<file path="config.mk">
export PLATFORM = ihp-sg13g2
export DESIGN_NAME = regfile_sweep
export DESIGN_NICKNAME = d
export VERILOG_FILES = /design/src/rtl/regfile_sweep.sv
export SDC_FILE = /design/constraint.sdc
export NUM_CORES = 1
export LEC_CHECK = 0
export BUFFER_PORTS_ARGS = -buffer_cell sg13g2_buf_2
export CAP_MARGIN = 20
export CORE_MARGIN = 20
export CORE_UTILIZATION = 30
export DETAILED_ROUTE_END_ITERATION = 8
export GPL_TIMING_DRIVEN = 0
export HOLD_SLACK_MARGIN = 0.03
export MAX_ROUTING_LAYER = Metal4
export PLACE_DENSITY = 0.45
export SYNTH_ARGS = -nofsm -noshare
export SYNTH_HDL_FRONTEND = slang
export SYNTH_SLANG_ARGS = --single-unit
</file>
<file path="constraint.sdc">
create_clock -name clk -period 2.4 [get_ports clk]
set_input_delay 0.48 -clock clk [delete_from_list [all_inputs] [get_ports clk]]
set_output_delay 0.48 -clock clk [all_outputs]
set_load 0.005 [all_outputs]
</file>
<file path="src/rtl/regfile_sweep.sv">
// regfile_sweep: DEPTH x DATA_W register file with two read ports (A, B) and
// one write port. After reset an init sweep loads every entry, one per cycle,
// and holds busy high until the last entry is written. Read ports support
// write-through forwarding and an optional one-cycle output register.
module regfile_sweep #(
   parameter int DATA_W     = 32,
   parameter int ADDR_W     = 5,
   parameter int ZERO_REG   = 1,
   parameter int INIT_INDEX = 1,
   parameter int BYPASS     = 1,
   parameter int READ_LAT   = 0
) (
   input  logic              clk,
   input  logic              reset,
   input  logic [ADDR_W-1:0] rs,
   input  logic [ADDR_W-1:0] rt,
   input  logic [ADDR_W-1:0] rd,
   input  logic [DATA_W-1:0] writedata,
   input  logic              regwrite,
   output logic [DATA_W-1:0] A,
   output logic [DATA_W-1:0] B,
   output logic              busy
);

   localparam int DEPTH = 2 ** ADDR_W;

   typedef enum logic {
      SWEEP = 1'b0,
      READY = 1'b1
   } state_t;

   state_t              state_q;
   logic [ADDR_W-1:0]   idx_q;
   logic                busy_q;

   logic [DATA_W-1:0]   mem_q [DEPTH];

   logic                wr_en;
   logic [ADDR_W-1:0]   wr_addr;
   logic [DATA_W-1:0]   wr_data;
   logic [DATA_W-1:0]   init_val;
   logic                rd_is_r0;
   logic                fwd_en;
   logic [DATA_W-1:0]   rd_a;
   logic [DATA_W-1:0]   rd_b;

   // Sweep value for the current index: the index itself, resized to DATA_W.
   assign init_val = (INIT_INDEX != 0) ? DATA_W'(idx_q) : '0;

   // A write to entry 0 is swallowed when entry 0 is hard-wired to zero.
   assign rd_is_r0 = (ZERO_REG != 0) && (rd == '0);

   // Forwarding only applies to writes that will actually land in storage.
   assign fwd_en = (BYPASS != 0) && (state_q == READY) && regwrite && !rd_is_r0;

   // Sweep controller: walk idx over every entry, then hand over to normal use.
   always_ff @(posedge clk or posedge reset) begin
      // NOTE: sequential state uses non-blocking assignments so every register
      // samples pre-edge values regardless of statement order.
      if (reset) begin
         state_q <= SWEEP;
         idx_q   <= '0;
         busy_q  <= 1'b1;
      end else if (state_q == SWEEP) begin
         idx_q <= idx_q + ADDR_W'(1);
         if (&idx_q) begin
            state_q <= READY;
            busy_q  <= 1'b0;
         end
      end
   end

   // Write-port select: the sweep owns the port until READY.
   always_comb begin
      // NOTE: every output gets a default first so no path leaves it unassigned
      // and no latch is inferred.
      wr_en   = 1'b0;
      wr_addr = rd;
      wr_data = writedata;
      if (state_q == SWEEP) begin
         wr_en   = !reset;
         wr_addr = idx_q;
         wr_data = init_val;
      end else begin
         wr_en = regwrite && !rd_is_r0;
      end
   end

   // Storage array, one write per cycle.
   always_ff @(posedge clk) begin
      // NOTE: the array has no reset; the sweep initialises it, so a reset term
      // here would only turn the RAM into a flop bank.
      if (wr_en) begin
         mem_q[wr_addr] <= wr_data;
      end
   end

   // Read mux: zero register beats forwarding, forwarding beats storage, and
   // nothing but zero leaves while the sweep is running.
   function automatic logic [DATA_W-1:0] read_mux(
      input logic [ADDR_W-1:0] addr,
      input logic [DATA_W-1:0] stored,
      input logic              blocked,
      input logic              fwd,
      input logic [ADDR_W-1:0] waddr,
      input logic [DATA_W-1:0] wdata
   );
      logic [DATA_W-1:0] val;
      val = stored;
      if (fwd && (waddr == addr)) begin
         val = wdata;
      end
      if (blocked || ((ZERO_REG != 0) && (addr == '0))) begin
         val = '0;
      end
      return val;
   endfunction

   // Combinational read data for both ports.
   always_comb begin
      rd_a = read_mux(rs, mem_q[rs], busy_q, fwd_en, rd, writedata);
      rd_b = read_mux(rt, mem_q[rt], busy_q, fwd_en, rd, writedata);
   end

   generate
      if (READ_LAT != 0) begin : g_read_reg
         logic [DATA_W-1:0] a_q;
         logic [DATA_W-1:0] b_q;

         // Output registers: capture this cycle's read so it appears next cycle.
         always_ff @(posedge clk or posedge reset) begin
            if (reset) begin
               a_q <= '0;
               b_q <= '0;
            end else begin
               a_q <= rd_a;
               b_q <= rd_b;
            end
         end

         assign A = a_q;
         assign B = b_q;
      end else begin : g_read_comb
         assign A = rd_a;
         assign B = rd_b;
      end
   endgenerate

   assign busy = busy_q;

endmodule

</file>
==> metrics.cfg, run 1 <==
[placement]
placed_cell_area_mm2 = 0.1181
dp_slack_ns = -2.199
port_buffers = 99
finalWeightedCongestion = 0.6202
dpl.hpwl_um = 341600

[min_path]
min_from = mem_q[0][26]
min_path_type = flip-flop to flip-flop
hold_end = mem_q[0][26]
holdPathStages = 1

[setup_path]
worst-r2r-cell-count = 14
r2r-end = mem_q[28][29]
critical-path-slowest-cell = nand3_1
r2r-start = state_q
critical_path.top_delay_family = buffers and inverters
crit_fanout = 8
path_common_cell = buf_8
r2r_slack_ns = 0.12
cp-end-kind = output port
crit_type = input pin to output port
worst-path-buf-inv = 8
start_kind = input pin
required_ns = 1.92
path_cells = buf_8, buf_8, buf_8, buf_8, nor2_1, buf_2, buf_4, buf_4, a22oi_1, nand2_1, nand3_1, nand3_1, buf_2
critPathMaxStageDelay_ns = 0.23
arrival_ns = 2.24

[grt]
antenna_found_initial = 6
track_usage_pct = 18.20
gr-total-overflow = 0
grt_max_degree = 17
grt_pass1_vias = 42160
grt_pass1_wl_um = 535100

[timing]
hold_viol_final = 0
finalClockSkew_ns = 0.01028
setup_viol = 63
drv_fanout = 1
slew_headroom_pct = 75.50
rsz0062_at_grt = yes
finalCritPeriodShare_pct = 113.2
drv_slew = 0
setup_tns_ns = -8.884
fin_crit_ns = 2.716
max_freq_ghz = 0.3682
tightest_slew_ns = 0.6144
fin_ws_ns = -0.3162
hold_slack_ns = 0.2873

[run_status]
status = finished, violations left
violations = fanout limit, setup timing

[clock_network]
root_buffer = buf_16
cts-buffers-inserted = 178
holdBufCountCts = 0
clockBufferDepth = 4
clk_latency_ns = 0.44
cts_sinks = 1031
path_clk_slew_ns = 0.02
htree_num_levels = 5
cts_tree = built

[power_and_ir_drop]
max-vdd-ir-drop_v = 0.006641
pwr_density_cell_mw_per_mm2 = 363.7
power_w = 0.04853
leakagePower_nw = 14880

[detailed_routing]
drtPass1Iterations = 5
detail-route-antenna-nets = 0
num_vias = 41750
drtIter0Drc = 3631
post_drt_wl_per_cell_um = 73.36
drc = 0
routed_wl_um = 426700
via_per_inst = 7.178

[logic_synthesis]
syn_area_mm2 = 0.1068
ys_seq_area_share_pct = 47.28
yosysUniqueCellTypes = 40
synth_area_leaders = dfrbpq_1, mux4_1, mux2_1
ys_ff_latch = 1031
synth_top_cell_by_area = dfrbpq_1
synth_top_area_share_pct = 47.28
synthCells = 4026
syn_area_per_cell_um2 = 26.53
yosysWarnings = 1
synth_top_flop_cell = dfrbpq_1

[finish]
area_delta_synth_final_pct = 24.92
final_area_mm2 = 0.1334
multi_input_area_mm2 = 0.04694
fin_nets = 5863
final_layout_size_suffix_gt1_share_pct = 19.28
regArea_mm2 = 0.05051
fill_cells = 21100

[floorplanning]
io_pins = 115
design.die.area_mm2 = 0.4054
initial_core_util_pct = 30.19
die_h_um = 636.7
core_area_mm2 = 0.3538
nWellTaps = 0
fp-row-count = 157
die_w_um = 636.7

[run]
max_cap_violations = 0

-- flip-flops by register name, summed over array words and instances (netlist names) --
signal   count
state_q      1
idx_q        5
busy         1
mem_q     1024
-- per-layer routing --
layer   vias to the layer above  GRT usage (%)  wire [um]
Metal5                        -              -          0
Metal1                    19040              -          -
Metal2                    21170          29.75     203600
Metal4                        0          1.063      21460
Metal3                     1541          22.73     201700
-- placed cells by master (no fill, tap or decap), types with 37 or more instances in the layout --
master    instances
nor2b_1          40
nand3_1         135
buf_16          346
buf_1           272
nand2_1         104
a22oi_1         144
buf_2           242
and2_1           37
nand4_1          45
tiehi          1024
mux4_1          512
dfrbpq_1       1030
nor2_1          110
inv_1            71
buf_8           236
nand2_2          60
buf_4           183
mux2_1         1067
-- final cells by class --
class / instances / area share [%]
multi-input combinational: 2402 / 35.18
clock inverter: 1 / 0.004079
buffer: 514 / 8.060
antenna: 3 / 0.01224
inverter: 73 / 0.3046
sequential: 1031 / 37.85
timing repair buffer: 589 / 6.936
tie: 1024 / 5.569
clock buffer: 179 / 6.085
-- metrics by stage --
step,util (%),instances
3_5_place_dp,33.37,5541
2_1_floorplan,-,5049
5_1_grt,37.71,5814
4_1_cts,37.28,5794
6_report,37.72,5816
3_3_place_gp,32.55,5148
-- how the worst max path moves through the flow --
stage | from | endpoint | cells past startpoint
6_report | rt[1] | B[10] | 13
5_1_grt | state_q | B[16] | 11
4_1_cts | state_q | B[0] | 12
3_5_place_dp | rt[2] | B[10] | 13
3_3_place_gp | rt[1] | B[7] | 8
2_1_floorplan | rt[2] | B[15] | 9
-- power breakdown --
part | internal [W] | switching (W)
clock | 0.0109 | 0.00601
sequential | 0.0251 | 0.000741
combinational | 0.00302 | 0.00277
-- cells in the mapped netlist (20+ instances only) --
| library cell | instances |
|---|---|
| dfrbpq_1 | 1031 |
| mux2_1 | 1069 |
| and2_1 | 38 |
| mux4_1 | 512 |
| a22oi_1 | 144 |
| buf_1 | 105 |
| nor3_1 | 20 |
| nand4_1 | 45 |
| buf_4 | 138 |
| or2_1 | 24 |
| nand3_1 | 135 |
| inv_1 | 72 |
| nor2b_1 | 41 |
| nor2_1 | 116 |
| buf_2 | 110 |
| nand2_1 | 137 |
| nand2_2 | 27 |
| buf_16 | 74 |
| buf_8 | 89 |
-- kinds of logic (layout without fill, tap and decap cells) --
group | Yosys count | after routing | share of synthesized area (%)
other | 1 | 1027 | 0.006794
AOI/OAI and AO/OA | 167 | 167 | 1.719
and+or+nand+nor | 639 | 639 | 5.320
muxes | 1581 | 1581 | 36.42
DFF | 1031 | 1031 | 47.28
xor gates and xnor gates | 15 | 15 | 0.2038
buffers and inverters | 592 | 1356 | 9.045
-- repair_timing --
action,in CTS,in global routing
gates resized for setup,698,189
pin swaps,86,71
setup buffers,75,23
endpoints found under the setup margin,487,383
Power figures use the tool's default switching activity.
==> inputs of run 2 (changes only) <==
- ABC_AREA: unset -> 1
- PLACE_DENSITY: 0.45 -> 0.44
==> run 2 against run 1 <==
The run still ends with fanout limit, setup timing unresolved. Global-route usage increased by 6.0 points. Synthesized area increased by 13%. Synthesized cell count increased by 130%. Non-clock buffer count rose by 750. Flip-flop and latch count stayed put. Setup slack lost 0.069 ns. Largest cell class is now multi-input combinational cells.
==> metrics.cfg, run 2 <==
[logic_synthesis]
yosysMostFrequentCell = nand2_1
ys_ff_latch = 1031
syn_area_mm2 = 0.1203
synth_top_flop_cell = dfrbpq_1
yosys-top-cells-count = nand2_1, nand3_1, dfrbpq_1, o21ai_1, inv_1
synth_top_area_share_pct = 41.97
yosysUniqueCellTypes = 29
synth_area_leaders = dfrbpq_1, nand2_1, nand3_1
yosysWarnings = 1
ys_seq_area_share_pct = 41.97
synthCells = 9225
syn_area_per_cell_um2 = 13.04
synth_top_cell_by_area = dfrbpq_1

[min_path]
min_path_type = flip-flop to flip-flop
holdPathStages = 1
hold_end = idx_q[0]
min_from = idx_q[0]

[timing]
drv_slew = 0
setup_viol = 63
hold_slack_ns = 0.2724
finalCritPeriodShare_pct = 116.0
slew_headroom_pct = 76.73
tightest_slew_ns = 0.5834
fin_crit_ns = 2.785
max_freq_ghz = 0.3590
fin_ws_ns = -0.3852
drv_fanout = 4
finalClockSkew_ns = 0.01547
rsz0062_at_grt = yes
hold_viol_final = 0

[detailed_routing]
drtPass1Iterations = 6
post_drt_wl_per_cell_um = 55.89
drtIter0Drc = 9998
drc = 0
detail-route-antenna-nets = 0
via_per_inst = 6.788
routed_wl_um = 640700
num_vias = 77820

[grt]
grt_pass1_vias = 70350
track_usage_pct = 24.19
antenna_found_initial = 15
grt_max_degree = 17
grt_pass1_wl_um = 806500
gr-total-overflow = 0

[finish]
top_regs = mem_q (1024), idx_q (5)
layoutNonFillerInstCount = 11460
largest_reg_flops = 1024
final_layout_size_suffix_gt1_share_pct = 16.23
final_cell_mix = nand2_1, nand3_1, dfrbpq_1, o21ai_1, tiehi
fin_nets = 11510
fill_cells = 25760
final_common_cell = nand2_1
regMostFlops = mem_q
area_delta_synth_final_pct = 30.54

[setup_path]
required_ns = 1.92
path_cells = buf_16, buf_16, buf_8, buf_16, buf_16, buf_16, buf_16, buf_4, nand3_1, nand3_1, nand3_1, nand2_1, nand2_2, a21oi_2, buf_2
critPathMaxStageDelay_ns = 0.34
crit_type = input pin to output port
arrival_ns = 2.31
path_common_cell = buf_16
r2r-start = state_q
start_kind = input pin
worst-r2r-cell-count = 14
r2r_slack_ns = 0.08
cp-end-kind = output port
critical-path-slowest-cell = nand3_1
crit_fanout = 8
r2r-end = mem_q[14][30]

[floorplanning]
design.die.area_mm2 = 0.4534
die_h_um = 673.3
die_w_um = 673.3
initial_core_util_pct = 30.29
nWellTaps = 0
core_area_mm2 = 0.3973
io_pins = 115
fp-row-count = 166

[clock_network]
clk_latency_ns = 0.46
clockBufferDepth = 4
root_buffer = buf_16
cts_tree = built
htree_num_levels = 5
path_clk_slew_ns = 0.02
cts_sinks = 1031
cts-buffers-inserted = 178

[run]
max_cap_violations = 0

[placement]
finalWeightedCongestion = 0.7311
port_buffers = 100
dpl.hpwl_um = 534100
placed_cells = 11080

[power_and_ir_drop]
pwr_density_cell_mw_per_mm2 = 324.7
max-vdd-ir-drop_v = 0.01825
leakagePower_nw = 15970

[run_status]
status = finished, violations left
violations = fanout limit, setup timing

run 2: cell types whose count changed after synthesis, sizes merged, moves of 38 or more:
cell    before   now
nor2b       43    81
inv         73   840
nand3      135  1322
nand2b      17    78
nand4       45     0
mux4       512     0
nand2      164  3206
a22oi      144     0
and2        38     0
nor2       117   469
a21oi        3   304
mux2      1069     5
o21ai        5  1026
buf        516   824
run 2: cell type report:
cell class / count / area [um^2] / area share (%)
clock buffer: 179 / 8119 / 5.169
multi-input combinational: 6529 / 54100 / 34.44
inverter: 840 / 4734 / 3.014
clock inverter: 1 / 5.443 / 0.003465
timing repair buffer: 1041 / 16190 / 10.31
tie: 1024 / 7432 / 4.731
antenna: 7 / 38.10 / 0.02426
buffer: 812 / 15950 / 10.16
sequential: 1031 / 50510 / 32.16
run 2: worst max-delay path by stage:
stage               startpoint  depth (start not counted)  slack, ns     to
floorplan                rt[0]                         12       0.62  B[28]
finish                   rs[0]                         15      -0.39   A[0]
global placement         rs[1]                         11      -1.17   A[7]
global route             rs[0]                         15      -0.43  A[31]
CTS                      rs[1]                         14      -0.44   A[7]
detailed placement       rs[1]                         14      -2.64   A[7]
run 2: cell families (layout without fill, tap and decap cells):
family / after synthesis / after routing / share of synthesized area, %
AOI/OAI and AO/OA: 1337 / 1337 / 10.14
buffers and inverters: 1664 / 2873 / 13.97
muxes: 5 / 5 / 0.07539
other: 1 / 1031 / 0.006031
DFF: 1031 / 1031 / 41.97
xor gates and xnor gates: 13 / 13 / 0.1568
and+or+nand+nor: 5174 / 5174 / 33.68
run 2: through the flow:
| stage | util [%] | area (um^2) | worst slack (ns) | TNS [ns] | power, W |
|---|---|---|---|---|---|
| 4_1_cts | 38.75 | 153900 | -0.4374 | -14.39 | 0.05017 |
| 3_3_place_gp | 32.39 | 128700 | -1.171 | -40.85 | 0.03175 |
| 6_report | 39.54 | 157100 | -0.3852 | -10.30 | 0.05100 |
| 2_1_floorplan | - | 127800 | 0.6161 | 0 | 0.02895 |
| 3_5_place_dp | 33.73 | 134000 | -2.635 | -423.92 | 0.03235 |
| 5_1_grt | 39.54 | 157100 | -0.4298 | -17.06 | 0.05194 |
run 2: critical path: cells and delay by family:
| family | cells | cell delay (ns) |
|---|---|---|
| AOI/OAI and AO/OA | 1 | 0.21 |
| buffers and inverters | 9 | 0.77 |
| and+or+nand+nor | 5 | 0.81 |
run 2: timing repair:
action,CTS,global route
endpoints found under the setup margin,1017,721
hold buffers,0,0
pin swaps,293,278
setup buffers,145,72
resized for setup,1601,385
run 2: layer usage:
metal	routed length [um]	vias to the layer above	global-route usage, %	share of wire, %
Metal4	77790	0	2.622	12
Metal3	293300	6043	29.22	46
Metal2	269600	38260	39.57	42
Metal1	-	33520	-	-
Metal5	0	-	-	0
run 2: power breakdown:
| group | internal [W] | total [W] | switching (W) |
|---|---|---|---|
| combinational | 0.00285 | 0.00821 | 0.00536 |
| sequential | 0.0250 | 0.0256 | 0.000595 |
| clock | 0.0109 | 0.0172 | 0.00631 |
| total | 0.0387 | 0.0510 | 0.0123 |
